==> src/rtl/out_port_arbiter.sv <==
`default_nettype none
// +----------------------------------------------------------------------------+
// | Module : out_port_arbiter                                                  |
// | Desc   : Shares one output byte port between N_REQ requesters; each        |
// |          accepted byte is held with o_out_valid for HOLD_CYCLES cycles.    |
// |          Define OUT_ARB_FIXED_PRIO_EN for fixed priority (lowest index     |
// |          wins) instead of the default round robin.                         |
// | Rev    : 1.0  initial release                                              |
// +----------------------------------------------------------------------------+
module out_port_arbiter #(
  parameter int N_REQ       = 4,
  parameter int DATA_W      = 8,
  parameter int HOLD_CYCLES = 4
) (
  input  logic                     i_clk,
  input  logic                     i_rst,
  input  logic [N_REQ-1:0]         i_req_valid,
  input  logic [N_REQ*DATA_W-1:0]  i_req_data,
  output logic [N_REQ-1:0]         o_req_ready,
  output logic [DATA_W-1:0]        o_out,
  output logic                     o_out_valid,
  output logic [$clog2(N_REQ)-1:0] o_gnt_id,
  output logic                     o_busy
);

  localparam int c_GID_W = $clog2(N_REQ);
  localparam int c_CNT_W = (HOLD_CYCLES > 1) ? $clog2(HOLD_CYCLES) : 1;
  localparam logic [c_CNT_W-1:0] c_CNT_LOAD = c_CNT_W'(HOLD_CYCLES - 1);
  localparam logic [c_GID_W-1:0] c_LAST_ID  = c_GID_W'(N_REQ - 1);
  localparam logic [N_REQ-1:0]   c_ONE      = N_REQ'(1);

  localparam logic [0:0] c_ST_IDLE = 1'b0;
  localparam logic [0:0] c_ST_HOLD = 1'b1;

  logic [0:0]         state_q, state_d;
  logic [c_CNT_W-1:0] cnt_q, cnt_d;
  logic [DATA_W-1:0]  out_q, out_d;
  logic               valid_q, valid_d;
  logic [c_GID_W-1:0] gnt_q, gnt_d;

  logic               w_any;
  logic               w_win_open;
  logic               w_accept;
  logic [c_GID_W-1:0] w_win_id;

  assign w_any      = |i_req_valid;
  assign w_win_open = (state_q == c_ST_IDLE) || (cnt_q == '0);
  assign w_accept   = w_win_open && w_any && !i_rst;

`ifdef OUT_ARB_FIXED_PRIO_EN
  // Scan high to low so the lowest valid index is the last (winning) assignment.
  always_comb begin
    w_win_id = '0;
    for (int i = N_REQ - 1; i >= 0; i--) begin
      if (i_req_valid[i]) w_win_id = c_GID_W'(i);
    end
  end
`else
  logic [c_GID_W-1:0] rr_ptr_q, rr_ptr_d;
  logic               w_found;
  logic [c_GID_W-1:0] w_idx;

  // First valid requester at or after rr_ptr, wrapping N_REQ-1 -> 0.
  always_comb begin
    w_found  = 1'b0;
    w_idx    = '0;
    w_win_id = rr_ptr_q;
    for (int i = 0; i < N_REQ; i++) begin
      w_idx = c_GID_W'((int'(rr_ptr_q) + i) % N_REQ);
      if (!w_found && i_req_valid[w_idx]) begin
        w_found  = 1'b1;
        w_win_id = w_idx;
      end
    end
  end

  always_comb begin
    rr_ptr_d = rr_ptr_q;
    if (w_accept) begin
      rr_ptr_d = (w_win_id == c_LAST_ID) ? '0 : (w_win_id + c_GID_W'(1));
    end
  end

  always_ff @(posedge i_clk) begin
    if (i_rst) begin
      rr_ptr_q <= '0;
    end else begin
      rr_ptr_q <= rr_ptr_d;
    end
  end
`endif

  always_ff @(posedge i_clk) begin
    if (i_rst) begin
      state_q <= c_ST_IDLE;
      cnt_q   <= '0;
      out_q   <= '0;
      valid_q <= 1'b0;
      gnt_q   <= '0;
    end else begin
      state_q <= state_d;
      cnt_q   <= cnt_d;
      out_q   <= out_d;
      valid_q <= valid_d;
      gnt_q   <= gnt_d;
    end
  end

  always_comb begin
    state_d = state_q;
    cnt_d   = cnt_q;
    out_d   = out_q;
    valid_d = valid_q;
    gnt_d   = gnt_q;
    if (w_win_open) begin
      if (w_any) begin
        state_d = c_ST_HOLD;
        cnt_d   = c_CNT_LOAD;
        out_d   = i_req_data[int'(w_win_id)*DATA_W +: DATA_W];
        valid_d = 1'b1;
        gnt_d   = w_win_id;
      end else begin
        // Port goes quiet but keeps showing the last byte.
        state_d = c_ST_IDLE;
        valid_d = 1'b0;
      end
    end else begin
      cnt_d = cnt_q - c_CNT_W'(1);
    end
  end

  always_comb begin
    o_req_ready = '0;
    if (w_accept) o_req_ready = c_ONE << w_win_id;
    o_busy = (state_q == c_ST_HOLD);
  end

  assign o_out       = out_q;
  assign o_out_valid = valid_q;
  assign o_gnt_id    = gnt_q;

endmodule
`default_nettype wire

==> config.mk <==
export PLATFORM = asap7
export DESIGN_NAME = out_port_arbiter
export DESIGN_NICKNAME = d
export VERILOG_FILES = /design/src/rtl/out_port_arbiter.sv
export SDC_FILE = /design/constraint.sdc
export NUM_CORES = 1
export LEC_CHECK = 0
export BUFFER_PORTS_ARGS = -buffer_cell BUFx2_ASAP7_75t_R
export CAP_MARGIN = 10
export CORE_AREA = 2.5 2.5 10.8 11
export CORNER = TC
export DETAILED_ROUTE_END_ITERATION = 12
export DIE_AREA = 0 0 13.3 13.5
export PLACE_DENSITY = 0.58
export SLEW_MARGIN = 40
export SYNTH_ARGS = -nofsm -noshare
export SYNTH_HDL_FRONTEND = slang
export SYNTH_SLANG_ARGS = --single-unit
==> constraint.sdc <==
# times in ps, capacitances in fF
create_clock -name i_clk -period 425 [get_ports i_clk]
set_input_delay 0 -clock i_clk [delete_from_list [all_inputs] [get_ports i_clk]]
set_output_delay 0 -clock i_clk [all_outputs]
set_load 5 [all_outputs]
==> asap7_excerpts/config.mk <==
# Excerpt of asap7/config.mk
# The design's config.mk overrides what is set with ?=.
export DONT_USE_CELLS          = *x1p*_ASAP7* *xp*_ASAP7*
export DONT_USE_CELLS          += SDF* ICG*
export PLACE_DENSITY ?= 0.60
export MIN_ROUTING_LAYER       ?= M2
export MIN_CLK_ROUTING_LAYER   ?= M4
export MAX_ROUTING_LAYER       ?= M7
==> asap7_excerpts/tech.lef <==
# Excerpt of asap7/lef/asap7_tech_1x_201209.lef
LAYER M2
  TYPE ROUTING ;
  DIRECTION HORIZONTAL ;
  WIDTH 0.018 ;
  PITCH 0.045 0.036 ;
END M2
LAYER M3
  TYPE ROUTING ;
  DIRECTION VERTICAL ;
  PITCH 0.036 ;
  WIDTH 0.018 ;
END M3
LAYER M4
  TYPE ROUTING ;
  DIRECTION HORIZONTAL ;
  PITCH 0.048 ;
  WIDTH 0.024 ;
END M4
LAYER M5
  TYPE ROUTING ;
  DIRECTION VERTICAL ;
  PITCH 0.048 ;
  WIDTH 0.024 ;
END M5
LAYER M6
  TYPE ROUTING ;
  DIRECTION HORIZONTAL ;
  PITCH 0.064 ;
  WIDTH 0.032 ;
END M6
LAYER M7
  TYPE ROUTING ;
  DIRECTION VERTICAL ;
  PITCH 0.064 ;
  WIDTH 0.032 ;
  TYPE ROUTING ;
  DIRECTION VERTICAL ;
END M7
# Excerpt of asap7/lef/asap7sc7p5t_28_R_1x_220121a.lef
SITE asap7sc7p5t
  CLASS CORE ;
  SIZE 0.054 BY 0.270 ;
END asap7sc7p5t
==> asap7_excerpts/setRC.tcl <==
# Excerpt of asap7/setRC.tcl
# kohm/um and fF/um, for estimates until the routed wires are extracted.
set_layer_rc -layer M2 -resistance 4.62311E-02 -capacitance 1.84542E-01
set_layer_rc -layer M3 -resistance 3.63251E-02 -capacitance 1.53955E-01
set_layer_rc -layer M4 -resistance 2.03083E-02 -capacitance 1.89434E-01
set_layer_rc -layer M5 -resistance 1.93005E-02 -capacitance 1.71593E-01
set_layer_rc -layer M6 -resistance 1.18619E-02 -capacitance 1.76146E-01
set_layer_rc -layer M7 -resistance 1.25311E-02 -capacitance 1.47030E-01
set_wire_rc -signal -resistance 3.23151E-02 -capacitance 1.73323E-01
set_wire_rc -clock -resistance 5.13971E-02 -capacitance 1.44549E-01
==> asap7_excerpts/cells.lib <==
/* An excerpt, not the whole library; the values are those that the flow read. Cells: for some kinds
   of gate, the type with the most instances after synthesis (run 1). It also covers part of the
   worst setup path after layout (run 1). Delay tables are given for some arcs of that path, cut to
   the rows and columns near its slews and loads. Of an arc's conditions, only those that set its
   delay on the path are kept. Units and nominal conditions, the same in each file, are given once.
   Other cells, attributes and tables are omitted. */
/* asap7/lib/NLDM/asap7sc7p5t_AO_RVT_TT_nldm_211120.lib.gz */
library (asap7sc7p5t_AO_RVT_TT_nldm_211120) {
  delay_model : table_lookup;
  capacitive_load_unit (1,ff);
  leakage_power_unit : "1pW";
  time_unit : "1ps";
  voltage_unit : "1V";
  nom_temperature : 25;
  nom_voltage : 0.7;
  operating_conditions (PVT_0P7V_25C) {
    process : 1;
    temperature : 25;
    voltage : 0.7;
  }
  cell (AO32x1_ASAP7_75t_R) {
    area : 0.11664;
    leakage_power () {
      value : 118.948;
    }
    pin (Y) {
      direction : output;
      function : "(A1 * A2 * A3) + (B1 * B2)";
    }
    pin (A1) {
      direction : input;
      capacitance : 0.502399;
    }
    pin (A2) {
      direction : input;
      capacitance : 0.416872;
    }
    pin (A3) {
      direction : input;
      capacitance : 0.465327;
    }
    pin (B1) {
      direction : input;
      capacitance : 0.443051;
    }
    pin (B2) {
      direction : input;
      capacitance : 0.401133;
    }
  }
}
/* asap7/lib/NLDM/asap7sc7p5t_INVBUF_RVT_TT_nldm_220122.lib.gz */
library (asap7sc7p5t_INVBUF_RVT_TT_nldm_211120) {
  lu_table_template (delay_template_7x7_x1) {
    variable_1 : input_net_transition;
    variable_2 : total_output_net_capacitance;
  }
  cell (BUFx2_ASAP7_75t_R) {
    area : 0.0729;
    pin (Y) {
      direction : output;
      function : "A";
      timing () {
        related_pin : "A";
        timing_sense : positive_unate;
        timing_type : combinational;
        cell_rise (delay_template_7x7_x1) {
          index_1 ("5, 10, 20, 40");
          index_2 ("2.88, 5.76, 11.52");
          values ( \
            "20.4947, 26.5415, 38.1179", \
            "22.2233, 28.3809, 39.8884", \
            "25.515, 31.5351, 43.0399", \
            "31.04, 37.1229, 48.6769" \
          );
        }
      }
    }
    pin (A) {
      direction : input;
      capacitance : 0.534279;
    }
  }
  cell (INVx1_ASAP7_75t_R) {
    area : 0.04374;
    leakage_power () {
      value : 51.1588;
    }
    pin (Y) {
      direction : output;
      function : "!A";
    }
    pin (A) {
      direction : input;
      capacitance : 0.619928;
    }
  }
  cell (INVx3_ASAP7_75t_R) {
    area : 0.0729;
    pin (Y) {
      direction : output;
      function : "!A";
      timing () {
        related_pin : "A";
        timing_sense : negative_unate;
        timing_type : combinational;
        cell_fall (delay_template_7x7_x1) {
          index_1 ("40, 80");
          index_2 ("1.44, 2.88, 5.76");
          values ( \
            "10.9016, 14.5221, 19.9901", \
            "14.0775, 19.1248, 26.7309" \
          );
        }
      }
    }
    pin (A) {
      direction : input;
      capacitance : 1.76686;
    }
  }
}
/* asap7/lib/NLDM/asap7sc7p5t_OA_RVT_TT_nldm_211120.lib.gz */
library (asap7sc7p5t_OA_RVT_TT_nldm_211120) {
  lu_table_template (delay_template_7x7_x1) {
    variable_1 : input_net_transition;
    variable_2 : total_output_net_capacitance;
  }
  cell (OA211x2_ASAP7_75t_R) {
    area : 0.11664;
    leakage_power () {
      value : 158.446;
    }
    pin (Y) {
      direction : output;
      function : "(A1 * B * C) + (A2 * B * C)";
      timing () {
        related_pin : "C";
        timing_sense : positive_unate;
        timing_type : combinational;
        when : "(A1 * !A2 * B)";
        cell_fall (delay_template_7x7_x1) {
          index_1 ("5, 10, 20, 40");
          index_2 ("5.76, 11.52");
          values ( \
            "47.4053, 58.4116", \
            "49.0445, 60.0563", \
            "52.5619, 63.5739", \
            "60.2321, 71.2397" \
          );
        }
      }
    }
    pin (A1) {
      direction : input;
      capacitance : 0.488092;
    }
    pin (A2) {
      direction : input;
      capacitance : 0.516908;
    }
    pin (B) {
      direction : input;
      capacitance : 0.393812;
    }
    pin (C) {
      direction : input;
      capacitance : 0.404454;
    }
  }
  cell (OAI21x1_ASAP7_75t_R) {
    area : 0.11664;
    pin (Y) {
      direction : output;
      function : "(!A1 * !A2) + (!B)";
      timing () {
        related_pin : "A1";
        timing_sense : negative_unate;
        timing_type : combinational;
        cell_rise (delay_template_7x7_x1) {
          index_1 ("20, 40, 80");
          index_2 ("5.76, 11.52, 23.04, 46.08");
          values ( \
            "34.8714, 57.1136, 101.681, 190.586", \
            "41.7025, 63.7443, 108.134, 197.146", \
            "54.438, 77.4349, 121.961, 210.727" \
          );
        }
      }
    }
    pin (A1) {
      direction : input;
      capacitance : 1.1124;
    }
    pin (A2) {
      direction : input;
      capacitance : 0.952497;
    }
    pin (B) {
      direction : input;
      capacitance : 1.25069;
    }
  }
}
/* asap7/lib/NLDM/asap7sc7p5t_SEQ_RVT_TT_nldm_220123.lib */
library (asap7sc7p5t_SEQ_RVT_TT_nldm_220123) {
  lu_table_template (delay_template_7x7) {
    variable_1 : input_net_transition;
    variable_2 : total_output_net_capacitance;
  }
  cell (DFFHQNx1_ASAP7_75t_R) {
    area : 0.2916;
    leakage_power () {
      value : 229.737;
    }
    pin (QN) {
      direction : output;
      function : "IQN";
      timing () {
        related_pin : "CLK";
        timing_sense : non_unate;
        timing_type : rising_edge;
        cell_rise (delay_template_7x7) {
          index_1 ("20, 40");
          index_2 ("5.76, 11.52, 23.04");
          values ( \
            "77.9935, 101.628, 147.28", \
            "83.3979, 107.046, 152.682" \
          );
        }
      }
    }
    pin (CLK) {
      direction : input;
      capacitance : 0.474736;
    }
    pin (D) {
      direction : input;
      capacitance : 0.558822;
    }
    ff (IQN,IQNN) {
      clocked_on : "CLK";
      next_state : "!D";
    }
  }
}
/* asap7/lib/NLDM/asap7sc7p5t_SIMPLE_RVT_TT_nldm_211120.lib.gz */
library (asap7sc7p5t_SIMPLE_RVT_TT_nldm_211120) {
  lu_table_template (delay_template_7x7_x1) {
    variable_1 : input_net_transition;
    variable_2 : total_output_net_capacitance;
  }
  cell (AND2x2_ASAP7_75t_R) {
    area : 0.08748;
    leakage_power () {
      value : 149.786;
    }
    pin (Y) {
      direction : output;
      function : "(A * B)";
    }
    pin (A) {
      direction : input;
      capacitance : 0.483326;
    }
    pin (B) {
      direction : input;
      capacitance : 0.526322;
    }
  }
  cell (AND3x1_ASAP7_75t_R) {
    area : 0.08748;
    pin (Y) {
      direction : output;
      function : "(A * B * C)";
      timing () {
        related_pin : "B";
        timing_sense : positive_unate;
        timing_type : combinational;
        cell_rise (delay_template_7x7_x1) {
          index_1 ("80, 160");
          index_2 ("0.72, 1.44");
          values ( \
            "36.0929, 39.9638", \
            "44.0733, 48.1499" \
          );
        }
      }
    }
    pin (A) {
      direction : input;
      capacitance : 0.589755;
    }
    pin (B) {
      direction : input;
      capacitance : 0.553015;
    }
    pin (C) {
      direction : input;
      capacitance : 0.55229;
    }
  }
}
== After elaboration in Yosys (flattened, before gate mapping) ==
Index checks and enable logic that the tools add are counted.

* Flip-flop bits (word level): 15
* Bits of input ports: 38
* Output and inout port bits: 16
* Word-level logic and storage cells: 51

* $add $sub $neg: 5
* Order comparisons: 4
* Equal/unequal tests: 2
* Shift operators: 2
* Muxes and demuxes: 19
* Bitwise operators: 1
* Reductions and logical operators: 13

{| class="wikitable"
|+ Operator list
! operator !! count
|-
| variable part select 32 x 6 -> 8 bit || 1
|-
| less-than comparator 2 x 3 -> 1 bit, second input constant || 4
|-
| 2-to-1 mux 2 bit || 6
|-
| binary-select mux 1 bit (select 2 bit) || 4
|-
| 2-to-1 mux 1 bit || 8
|-
| logical AND 1 bit || 5
|-
| adder 2 x 1 -> 2 bit, second input constant || 2
|-
| adder 2 bit, second input constant || 2
|-
| zero test 1 bit || 4
|-
| 2-to-1 mux 4 bit || 1
|-
| OR reduction 4 bit || 1
|-
| left shift 1 x 2 -> 4 bit, first input constant || 1
|-
| equality test 2 bit, second input constant || 1
|-
| zero test 2 bit || 1
|-
| != test 2 bit, second input constant || 1
|-
| AND reduction 2 bit || 1
|-
| subtractor 2 x 1 -> 2 bit, second input constant || 1
|-
| logical OR 1 bit || 1
|-
| inverter 1 bit || 1
|}

== Logic depth before layout (Yosys ltp) ==
Gate-level depths: netlist (run 1).

* Depth after elaboration: 14
* Gate-level depth with buffers: 8

== Least setup slack after synthesis (run 1) ==
No wires, ideal clock.

* Path type: reg2reg
* Start: register rr_ptr_q[0]
* End: register out_q[0], in the netlist o_out[0]
* Arrival time: 233.0 ps
* Required time: 404.4 ps
* Path slack: 171.4 ps
* Cell stages (with the launch flop): 9
* Path buffers: 3
* Clock period less this slack: 253.6 ps
* Cell sequence: DFFHQNx1 > BUFx6f > NAND2x2 > OA211x2 > BUFx6f > OAI21x1 > BUFx3 > AO221x1 > AO32x1

* Longest elaborated chain between the ends: 13
* Elaborated cells on any way between the ends: 24
* Classes of those cells: add/sub: 3; shift: 1; mux: 14; reduce/logical: 6

{| class="wikitable"
|+ RTL lines
! element !! line !! source
|-
| start, declared || 59 || <nowiki>logic [c_GID_W-1:0] rr_ptr_q, rr_ptr_d;</nowiki>
|-
| start signal, assigned || 88 || <nowiki>rr_ptr_q <= rr_ptr_d;</nowiki>
|-
| branches (longest 11 deep; another with adder 2 x 1 -> 2 bit) || -- ||
|-
| 2-to-1 mux 2 bit * || 70 || <nowiki>if (!w_found && i_req_valid[w_idx]) begin</nowiki>
|-
| variable part select 32 x 6 -> 8 bit * || 119 || <nowiki>out_d = i_req_data[int'(w_win_id)*DATA_W +: DATA_W];</nowiki>
|-
| end signal, assigned || 103 || <nowiki>out_q <= out_d;</nowiki>
|-
| end, declared || 37 || <nowiki>logic [DATA_W-1:0] out_q, out_d;</nowiki>
|}

Mark *: on every way between the ends. The select of a mux whose other input is x is not followed.
A chain may end at the register's enable or synchronous reset.

== Worst setup path in the final report (run 1) ==
* Start: register rr_ptr_q[1]
* End: output port o_req_ready[2]

* Longest elaborated chain between the ends: 14
* Elaborated cells on any way between the ends: 25
* Classes of those cells: add/sub: 3; shift: 1; mux: 15; reduce/logical: 6

{| class="wikitable"
|+ RTL lines
! element !! line !! source
|-
| branches (longest 11 deep; another with adder 2 x 1 -> 2 bit) || -- ||
|-
| 2-to-1 mux 2 bit * || 70 ||
|-
| left shift 1 x 2 -> 4 bit * || 134 || <nowiki>if (w_accept) o_req_ready = c_ONE << w_win_id;</nowiki>
|-
| 2-to-1 mux 4 bit * || 134 ||
|-
| end, declared || 19 || <nowiki>output logic [N_REQ-1:0] o_req_ready,</nowiki>
|}

Marks and branches as above.

== Use of the excerpt's cells after synthesis (run 1) ==
{| class="wikitable"
|+ Instances and area
! library cell !! count !! area of all instances (um^2)
|-
| INVx1 || 16 || 0.700
|-
| DFFHQNx1 || 15 || 4.374
|-
| OA211x2 || 12 || 1.400
|-
| AO32x1 || 9 || 1.050
|-
| AND2x2 || 9 || 0.787
|-
| AND3x1 || 7 || 0.612
|-
| BUFx2 || 5 || 0.364
|-
| OAI21x1 || 1 || 0.117
|-
| INVx3 || 1 || 0.073
|-
| types not in the excerpt (20) || 50 || 7.115
|-
| total || 125 || 16.592
|}

== Slew, load and delay along the final worst setup path (run 1) ==
With extracted wires. A load is pins plus wire; the timer also models wire resistance, so a delay can differ from the table's value at that load.

* Path type: reg2out
* Launch clock arrival: 43.4 ps

{| class="wikitable"
|+ Arcs
! library cell !! arc !! edges !! wire delay to the input (ps) !! input transition (ps) !! fanout !! load capacitance (fF) !! cell delay (ps)
|-
| DFFHQNx1 || CLK -> QN || rise -> rise || 0.0 || 28.1 || 7 || 7.37 || 86.3
|-
| INVx3 || A -> Y || rise -> fall || 1.1 || 77.2 || 3 || 2.01 || 15.7
|-
| OA211x2 || C -> Y || fall -> fall || 0.2 || 19.2 || 10 || 6.63 || 53.4
|-
| OAI21x1 || A1 -> Y || fall -> rise || 1.4 || 34.4 || 20 || 15.16 || 75.1
|-
| AND3x1 || B -> Y || rise -> rise || 1.4 || 143.1 || 1 || 0.87 || 43.2
|-
| BUFx2 || A -> Y || rise -> rise || 0.1 || 16.5 || 1 || 5.28 || 29.1
|}

* Arrival time: 351.1 ps
* Required time: 425.0 ps
* Path slack: 73.9 ps

==> results.ini, run 1 <==
[floorplan]
dieArea_um2 = 180
initial_utilization = 0.248
coreArea_um2 = 66.9
io_pins = 54
die_h_um = 13.5
core.rowCount = 30
die_w_um = 13.3

[sta]
rsz0062_at_grt = false
fin_ws_ps = 73.9
setup_viol_count_final = 0
drv_slew = 0
finalHoldViolCount = 0
clock-skew-final_ps = 2.66
fin_crit_sh = 0.826
clock.fmax_ghz = 2.85
finalCriticalPeriod_ps = 351
fin_setup_tns_ps = 0
max_slew.worst_pin.slew_ps = 143
holdWs_ps = 0.890
max-slew-margin-rel = 0.553

[synthesis]
yosysTopAreaCell = DFFHQNx1
synth_seq_area_share = 0.264
ys_seq_elements = 15
synth_cell_types = 29
synth_flop_cell = DFFHQNx1
ys_warn_count = 1
synth_area_leaders = DFFHQNx1, AO211x2, OA211x2
netlist_instances = 125
async_reset_ff_frac = 0
synth.top_cells.by_count = INVx1, DFFHQNx1, OA211x2
synth_nets = 163
synth_area_um2 = 16.6
synth_top_cell_area_share = 0.264
synth_area_per_cell_um2 = 0.133
synth.most_common_cell = INVx1

[critical_path]
cp_max_fo = 20
path_cells = INVx3, OA211x2, OAI21x1, AND3x1, BUFx2
cp.arrival_ps = 351
path_class = flip-flop to output pin
endpoint_kind = output pin
worst_ep_required_time_ps = 425
worst_path_max_delay_cell = DFFHQNx1
critPathTopFamily = compound AO/OA/AOI/OAI gates
crit_buf_inv = 2
startpoint_type = flip-flop
crit_path_max_incr_delay_ps = 86
r2r_slack_ps = 105

[worst_hold_path]
min_path_type = primary input to flip-flop

[grt]
grt_pass1_wl_um = 710
grt_overflow = 0
grt_pass1_vias = 1307
grt_max_degree = 21
grt_use_total = 0.0315

[detailed_routing]
vias = 1444
first_pass_iters = 2
wl_per_cell_um = 2.04
vias_per_cell = 6.04
routed_wl_um = 488
antenna_left = 0
drc = 0
drt_first_iter_violations = 42

[clock_network]
clock_latency_ps = 44
cts_max_level = 1
cts_tree = done
numClockSinks = 15
cts-root-buf = BUFx2
cts_max_path_buffers = 2
numCtsBuffers = 3
postCtsSetupBuffers = 0
clk_pin_slew_ps = 28

[cells_and_area]
antennaDiodeCount = 0
area_growth_pct = 31.7
utilization = 0.327
fin_nets = 218
layout-drive-gt1-share = 0.575
final_area_um2 = 21.9
fill_cells = 329

[power]
p_leak_nw = 16.0
powerDensity_nw_per_um2 = 8400
max-vdd-ir-drop_mv = 1.38

[place]
hpwl_um = 398
globalplace.congestion = 0.496
placed_cell_area_um2 = 20.9
pre_cts_ws_ps = 107
place.port_buffers = 53

[run_status]
status = finished clean

[flow_run]
drv_cap = 0

[cell usage in the layout (no fill, tap or decap), drive strengths merged, types with 2 or more instances in the layout]
cell type  count
BUF           66
INV           17
DFFHQN        15
OA211         12
AND2           9
AO32           9
AO211          8
AO221          8
AND3           7
AOI21          4
AO21           4
NAND2          4
OR3            3
NOR2           2
AO22           2
[area by class of cell]
cell class                 count  area [um2]  share of cell area
timing repair buffer          62        4.52               0.207
inverter                      17       0.773              0.0354
sequential                    15        4.37               0.200
multi-input combinational     81        10.1               0.464
clock buffer                   4       0.292              0.0133
tap                           60        1.75              0.0801
[routing by layer]
metal / vias to the layer above / wire, um / global-route usage
M2: 732 / 185 / 0.0676
M5: 0 / 46 / 0.0199
M3: 99 / 185 / 0.0495
M7: - / 0 / 0
M4: 36 / 71 / 0.0199
M1: 577 / - / -
M6: 0 / 0 / 0
[what timing repair did]
action,4_1_cts,5_1_grt
hold endpoints to repair,10,0
gates resized for setup,0,0
hold buffers,9,0
[registers in the layout, summed over array words and instances (netlist names)]
name	flops
o_gnt_id	2
cnt_q	2
o_out	8
o_out_valid	1
rr_ptr_q	2
[final timing paths]
check                           cells after the start          start        endpoint
worst min register to register                      2    o_gnt_id[1]     o_gnt_id[1]
worst min-delay path                                3  i_req_data[2]        o_out[2]
worst max-delay path                                5    rr_ptr_q[1]  o_req_ready[2]
worst max register to register                      5    rr_ptr_q[1]        o_out[3]
[stage by stage]
stage	total power, mW	cells
after floorplan	0.151	125
after global placement	0.161	226
after detailed placement	0.161	226
after CTS	0.185	239
after global routing	0.192	239
final	0.183	239
[logic make-up (layout without fill, tap and decap cells)]
kind of cell	count (synthesis)	in the layout	share of synthesized area
compound gates	51	51	0.436
xor+xnor	1	1	0.00967
buf+inv	29	83	0.125
flops	15	15	0.264
simple gates	29	29	0.166
[worst register-to-register path: stages, from the launching register on]
cell      delay (ps)
DFFHQNx1          86
INVx3             17
OA211x2           54
OAI21x1           77
AO221x1           51
AO32x1            24
[power breakdown]
group | switching [mW] | internal, mW
logic | 0.0529 | 0.0456
clock network | 0.0139 | 0.00960
registers | 0.00630 | 0.0551
Power figures use the tool's default switching activity.
==> run 2, diff against run 1 <==
==> constraint.sdc (replaced) <==
# times in ps, capacitances in fF
create_clock -name i_clk -period 339 [get_ports i_clk]
set_input_delay 0 -clock i_clk [delete_from_list [all_inputs] [get_ports i_clk]]
set_output_delay 0 -clock i_clk [all_outputs]
set_load 5 [all_outputs]
==> results.ini, run 2 (synthesized netlist as in run 1, its figures left out) <==
[cells_and_area]
final_area_um2 = 22.1  ; +1.1%
area_growth_pct = 33.1
fill_cells = 360  ; +9.4%
final_common_cell = BUFx2
fin_nets = 221  ; +1.4%
layout-drive-gt1-share = 0.582  ; +0.00700
antennaDiodeCount = 0  ; unchanged
layout_common_cells = BUFx2, INVx1, DFFHQNx1
largest_reg_flops = 8  ; unchanged

[clock_network]
postCtsSetupBuffers = 0  ; unchanged
cts_max_path_buffers = 2  ; unchanged
numClockSinks = 15  ; unchanged
cts_max_level = 1  ; unchanged
cts_tree = done
clk_pin_slew_ps = 30  ; +2 ps
numCtsBuffers = 3  ; unchanged
cts-root-buf = BUFx2
ctsResizeCount = 0  ; unchanged
clock_latency_ps = 45  ; about the same

[floorplan]
die_h_um = 13.5  ; unchanged
dieArea_um2 = 180  ; unchanged
initial_utilization = 0.248  ; unchanged
io_pins = 54  ; unchanged
die_w_um = 13.3  ; unchanged
coreArea_um2 = 66.9  ; unchanged
core.rowCount = 30  ; unchanged

[power]
p_int_mw = 0.140  ; +27%
max-vdd-ir-drop_mv = 1.64  ; +19%
powerDensity_nw_per_um2 = 10500  ; +25%
p_switching_mw = 0.0927  ; +27%
p_sw_frac = 0.399  ; about the same
p_clk_frac = 0.131  ; +0.003
p_leak_nw = 16.2  ; +1.6%
sequentialPowerShare = 0.331  ; -0.004
pwr-share-comb = 0.539  ; +0.002

[grt]
busiest_layer = M2
m4_usage = 0.0179  ; -0.00197
grt_use_total = 0.0325  ; +0.000905
grt_pass1_vias = 1375  ; +5.2%
m2_usage = 0.0683  ; +0.000669
grt_overflow = 0  ; unchanged
use_m3 = 0.0532  ; +0.00370
grt_pass1_wl_um = 739  ; +4.1%
grt_max_degree = 21  ; unchanged

[sta]
fin_ws_ps = 15.6  ; -58.3 ps
rsz0062_at_grt = false
fin_crit_sh = 0.954
setup_viol_count_final = 0  ; unchanged
drv_slew = 0  ; unchanged
clock-skew-final_ps = 3.47  ; +0.804 ps
finalCriticalPeriod_ps = 323
fin_setup_tns_ps = 0  ; unchanged
max_slew.worst_pin.slew_ps = 110  ; -33.3 ps
max-slew-margin-rel = 0.657  ; +0.104
finalHoldViolCount = 0  ; unchanged
clock.fmax_ghz = 3.09

[critical_path]
startpoint_type = flip-flop
cp.arrival_ps = 323  ; -28 ps
endpoint_kind = output pin
worst_ep_required_time_ps = 339  ; -86 ps
path_class = flip-flop to output pin
worst-r2r-cell-count = 6  ; +1
cp_max_fo = 10  ; -50%

[worst_hold_path]
min_path_type = primary input to flip-flop
worstHoldPathCells = 3  ; unchanged

[detailed_routing]
first_pass_iters = 4  ; +2
vias = 1450  ; +0.42%
vias_per_cell = 5.99  ; -0.83%
drt_first_iter_violations = 24  ; -43%
routed_wl_um = 494  ; +1.2%
routed-wl-m3_um = 190  ; +2.7%
antenna_left = 0  ; unchanged
drc = 0  ; unchanged
wl_per_cell_um = 2.04  ; about the same
wl_m2_um = 190  ; +2.7%
wl_m4_um = 66  ; -7.0%

[place]
placed_cell_area_um2 = 21.0  ; +0.42%
pre_cts_ws_ps = 52.3  ; -54.5 ps
hpwl_um = 399  ; +0.30%
place.port_buffers = 53  ; unchanged
globalplace.congestion = 0.499  ; +0.58%

[run_status]
status = finished clean

[flow_run]
drv_cap = 0  ; unchanged

## run 2: changes by cell type in the layout (fill, tap and decap cells not counted)
cell,delta
BUFx2,+2
BUFx3,+1
## run 2: final timing paths
| path | start | to | slack [ps] |
|---|---|---|---|
| setup / recovery | rr_ptr_q[0] | o_req_ready[1] | 16 |
| hold / removal | i_req_data[21] | o_out[5] | 2 |
| hold reg to reg | o_out[5] | o_out[5] | 63 |
| setup reg to reg | rr_ptr_q[0] | o_out[4] | 47 |
## run 2: final cells by class
class,instances,area [um2],share of cell area
well taps,60,1.75,0.0792
inverters,17,0.773,0.0350
multi-input cells,81,10.1,0.459
repair buffers,65,4.75,0.215
clock buffers,4,0.292,0.0132
flip-flops and latches,15,4.37,0.198
## run 2: repair_timing
action | 4_1_cts | 5_1_grt
hold buffers | 10 | 1
endpoints found under the setup margin | 0 | 0
endpoints found under the hold margin | 11 | 1
## run 2: routing by layer
| layer | up-vias | part of all wire |
|---|---|---|
| M1 | 583 | - |
| M2 | 725 | 0.38 |
| M3 | 109 | 0.38 |
| M4 | 33 | 0.13 |
| M5 | 0 | 0.093 |
| M6 | 0 | 0 |
| M7 | - | 0 |
## run 2: power by group through the flow
stage	combinational (mW)	clock (mW)	sequential (mW)
after floorplan	0.115	0	0.0750
after global placement	0.124	0	0.0791
after detailed placement	0.124	0	0.0793
after CTS	0.127	0.0309	0.0770
after global routing	0.133	0.0328	0.0774
final	0.125	0.0303	0.0769
## run 2: worst max-delay path, cell delays in order (launching register included)
cell,delay (ps)
DFFHQNx1,80
NAND2x2,28
OA211x2,46
OR2x2,41
AND2x2,27
AND3x1,24
BUFx2,28
## run 2: per-stage QoR
| step | instances | hold slack (ps) | utilization | power, mW |
|---|---|---|---|---|
| after floorplan | 125 | -2.59 | - | 0.190 |
| after global placement | 227 | 23.7 | 0.314 | 0.203 |
| after detailed placement | 227 | 23.7 | 0.314 | 0.204 |
| after CTS | 241 | 1.01 | 0.329 | 0.234 |
| after global routing | 242 | 0.449 | 0.330 | 0.243 |
| final | 242 | 1.89 | 0.330 | 0.232 |
==> run 3, diff against run 2 <==
--- a/config.mk
+++ b/config.mk
@@ -12,6 +12,8 @@
 export DETAILED_ROUTE_END_ITERATION = 12
 export DIE_AREA = 0 0 13.3 13.5
 export PLACE_DENSITY = 0.58
+export REMOVE_ABC_BUFFERS = 1
+export SKIP_CTS_REPAIR_TIMING = 1
 export SLEW_MARGIN = 40
 export SYNTH_ARGS = -nofsm -noshare
 export SYNTH_HDL_FRONTEND = slang
==> results.ini, run 3 (synthesized netlist as in run 1, its figures left out) <==
[run_status]
status = finished clean

[sta]
clock-skew-final_ps = 3.92  ; +0.456 ps
finalHoldViolCount = 0  ; unchanged
drv_slew = 0  ; unchanged
max_slew.worst_pin.slew_ps = 123  ; +12.8 ps
rsz0062_at_grt = false
clock.fmax_ghz = 3.11  ; +0.56%
fin_setup_tns_ps = 0  ; unchanged
fin_crit_sh = 0.949  ; -0.00529
max-slew-margin-rel = 0.617  ; -0.0401
finalCriticalPeriod_ps = 322  ; -1.79 ps
setup_viol_count_final = 0  ; unchanged

[floorplan]
io_pins = 54  ; unchanged
coreArea_um2 = 66.9  ; unchanged
die_h_um = 13.5  ; unchanged
initial_utilization = 0.248  ; unchanged
core.rowCount = 30  ; unchanged
dieArea_um2 = 180  ; unchanged
die_w_um = 13.3  ; unchanged

[detailed_routing]
antenna_left = 0  ; unchanged
vias = 1503  ; +3.7%
drc = 0  ; unchanged
wl_per_cell_um = 2.07  ; +1.5%
vias_per_cell = 5.96  ; -0.46%
drt_first_iter_violations = 39  ; +63%
first_pass_iters = 4  ; unchanged
routed_wl_um = 522  ; +5.7%

[cells_and_area]
largest_reg_flops = 8  ; unchanged
final_area_um2 = 23.1  ; +4.6%
antennaDiodeCount = 0  ; unchanged
layout_common_cells = BUFx2, INVx1, DFFHQNx1
area_growth_pct = 39.3
final_common_cell = BUFx2
fin_nets = 231  ; +4.5%
layout-drive-gt1-share = 0.615  ; +0.0322

[critical_path]
reg2reg_to = o_out[1]
cp_max_fo = 13  ; +3
worst_ep_required_time_ps = 339  ; about the same
r2r_slack_ps = 36  ; -12 ps
cp-startpoint = rr_ptr_q[1]
critPathCapture = o_req_ready[2]
cp.arrival_ps = 322  ; -2 ps
endpoint_kind = output pin
startpoint_type = flip-flop
path_class = flip-flop to output pin
worst-r2r-cell-count = 6  ; unchanged
reg2reg_from = rr_ptr_q[1]

[clock_network]
cts_tree = done
numCtsBuffers = 3  ; unchanged
cts_max_level = 1  ; unchanged
clk_pin_slew_ps = 31  ; about the same
cts-root-buf = BUFx2
cts_max_path_buffers = 2  ; unchanged
clock_latency_ps = 45  ; about the same
numClockSinks = 15  ; unchanged

[grt]
grt_pass1_vias = 1318  ; -4.1%
grt_overflow = 0  ; unchanged
grt_use_total = 0.0328  ; +0.000313
grt_pass1_wl_um = 724  ; -2.0%
grt_max_degree = 19  ; -9.5%

[flow_run]
drv_cap = 0  ; unchanged

[place]
placed_cell_area_um2 = 21.1  ; +0.69%
globalplace.congestion = 0.491  ; -1.6%
place.port_buffers = 53  ; unchanged
hpwl_um = 410  ; +2.9%

[power]
powerDensity_nw_per_um2 = 11100  ; +5.3%
p_leak_nw = 17.8  ; +9.4%
max-vdd-ir-drop_mv = 2.56  ; +56%
power_mw = 0.256  ; +10%

[worst_hold_path]
min_path_type = primary input to flip-flop

==> run 3: routing by layer <==
layer	up-vias	routed length [um]	global-route usage
M1	603	-	-
M2	767	195	0.0640
M3	107	198	0.0498
M4	26	80	0.0273
M5	0	48	0.0233
M6	0	0	0
M7	-	0	0
==> run 3: critical path: stages (launching register included) <==
cell	delay, ps
DFFHQNx2	82
OA211x2	65
OAI21x1	38
BUFx6f	32
AND3x1	27
BUFx2	28
==> run 3: worst min-delay path by stage <==
stage	slack, ps	end	start	cells past startpoint
after CTS	-27	o_out_valid	i_rst	2
after global placement	26	o_out_valid	i_rst	2
after detailed placement	25	o_out_valid	i_rst	2
final	3	cnt_q[1]	i_rst	4
after global routing	0.8	o_out[4]	i_req_data[20]	3
after floorplan	-3	o_out_valid	i_rst	1
==> run 3: cell type report <==
type,instances,area [um2]
Tap cell,60,1.75
Sequential cell,15,4.40
Inverter,17,0.773
Clock buffer,4,0.423
Fill cell,329,43.8
Timing Repair Buffer,75,5.61
Multi-Input combinational cell,81,10.1
==> run 3: where the power goes <==
part	internal, mW	switching, mW	leakage, nW
combinational	0.0680	0.0709	13.8
clock	0.0214	0.0184	0.512
sequential	0.0696	0.00774	3.51
==> run 3: through the flow <==
| step | setup WS, ps | hold WS [ps] | utilization | instances |
|---|---|---|---|---|
| after floorplan | 47.8 | -2.59 | - | 113 |
| after global placement | 42.8 | 25.5 | 0.316 | 228 |
| after detailed placement | 41.5 | 25.3 | 0.316 | 228 |
| after CTS | 4.27 | -27.2 | 0.322 | 232 |
| after global routing | 7.23 | 0.831 | 0.345 | 252 |
| final | 17.4 | 2.64 | 0.345 | 252 |
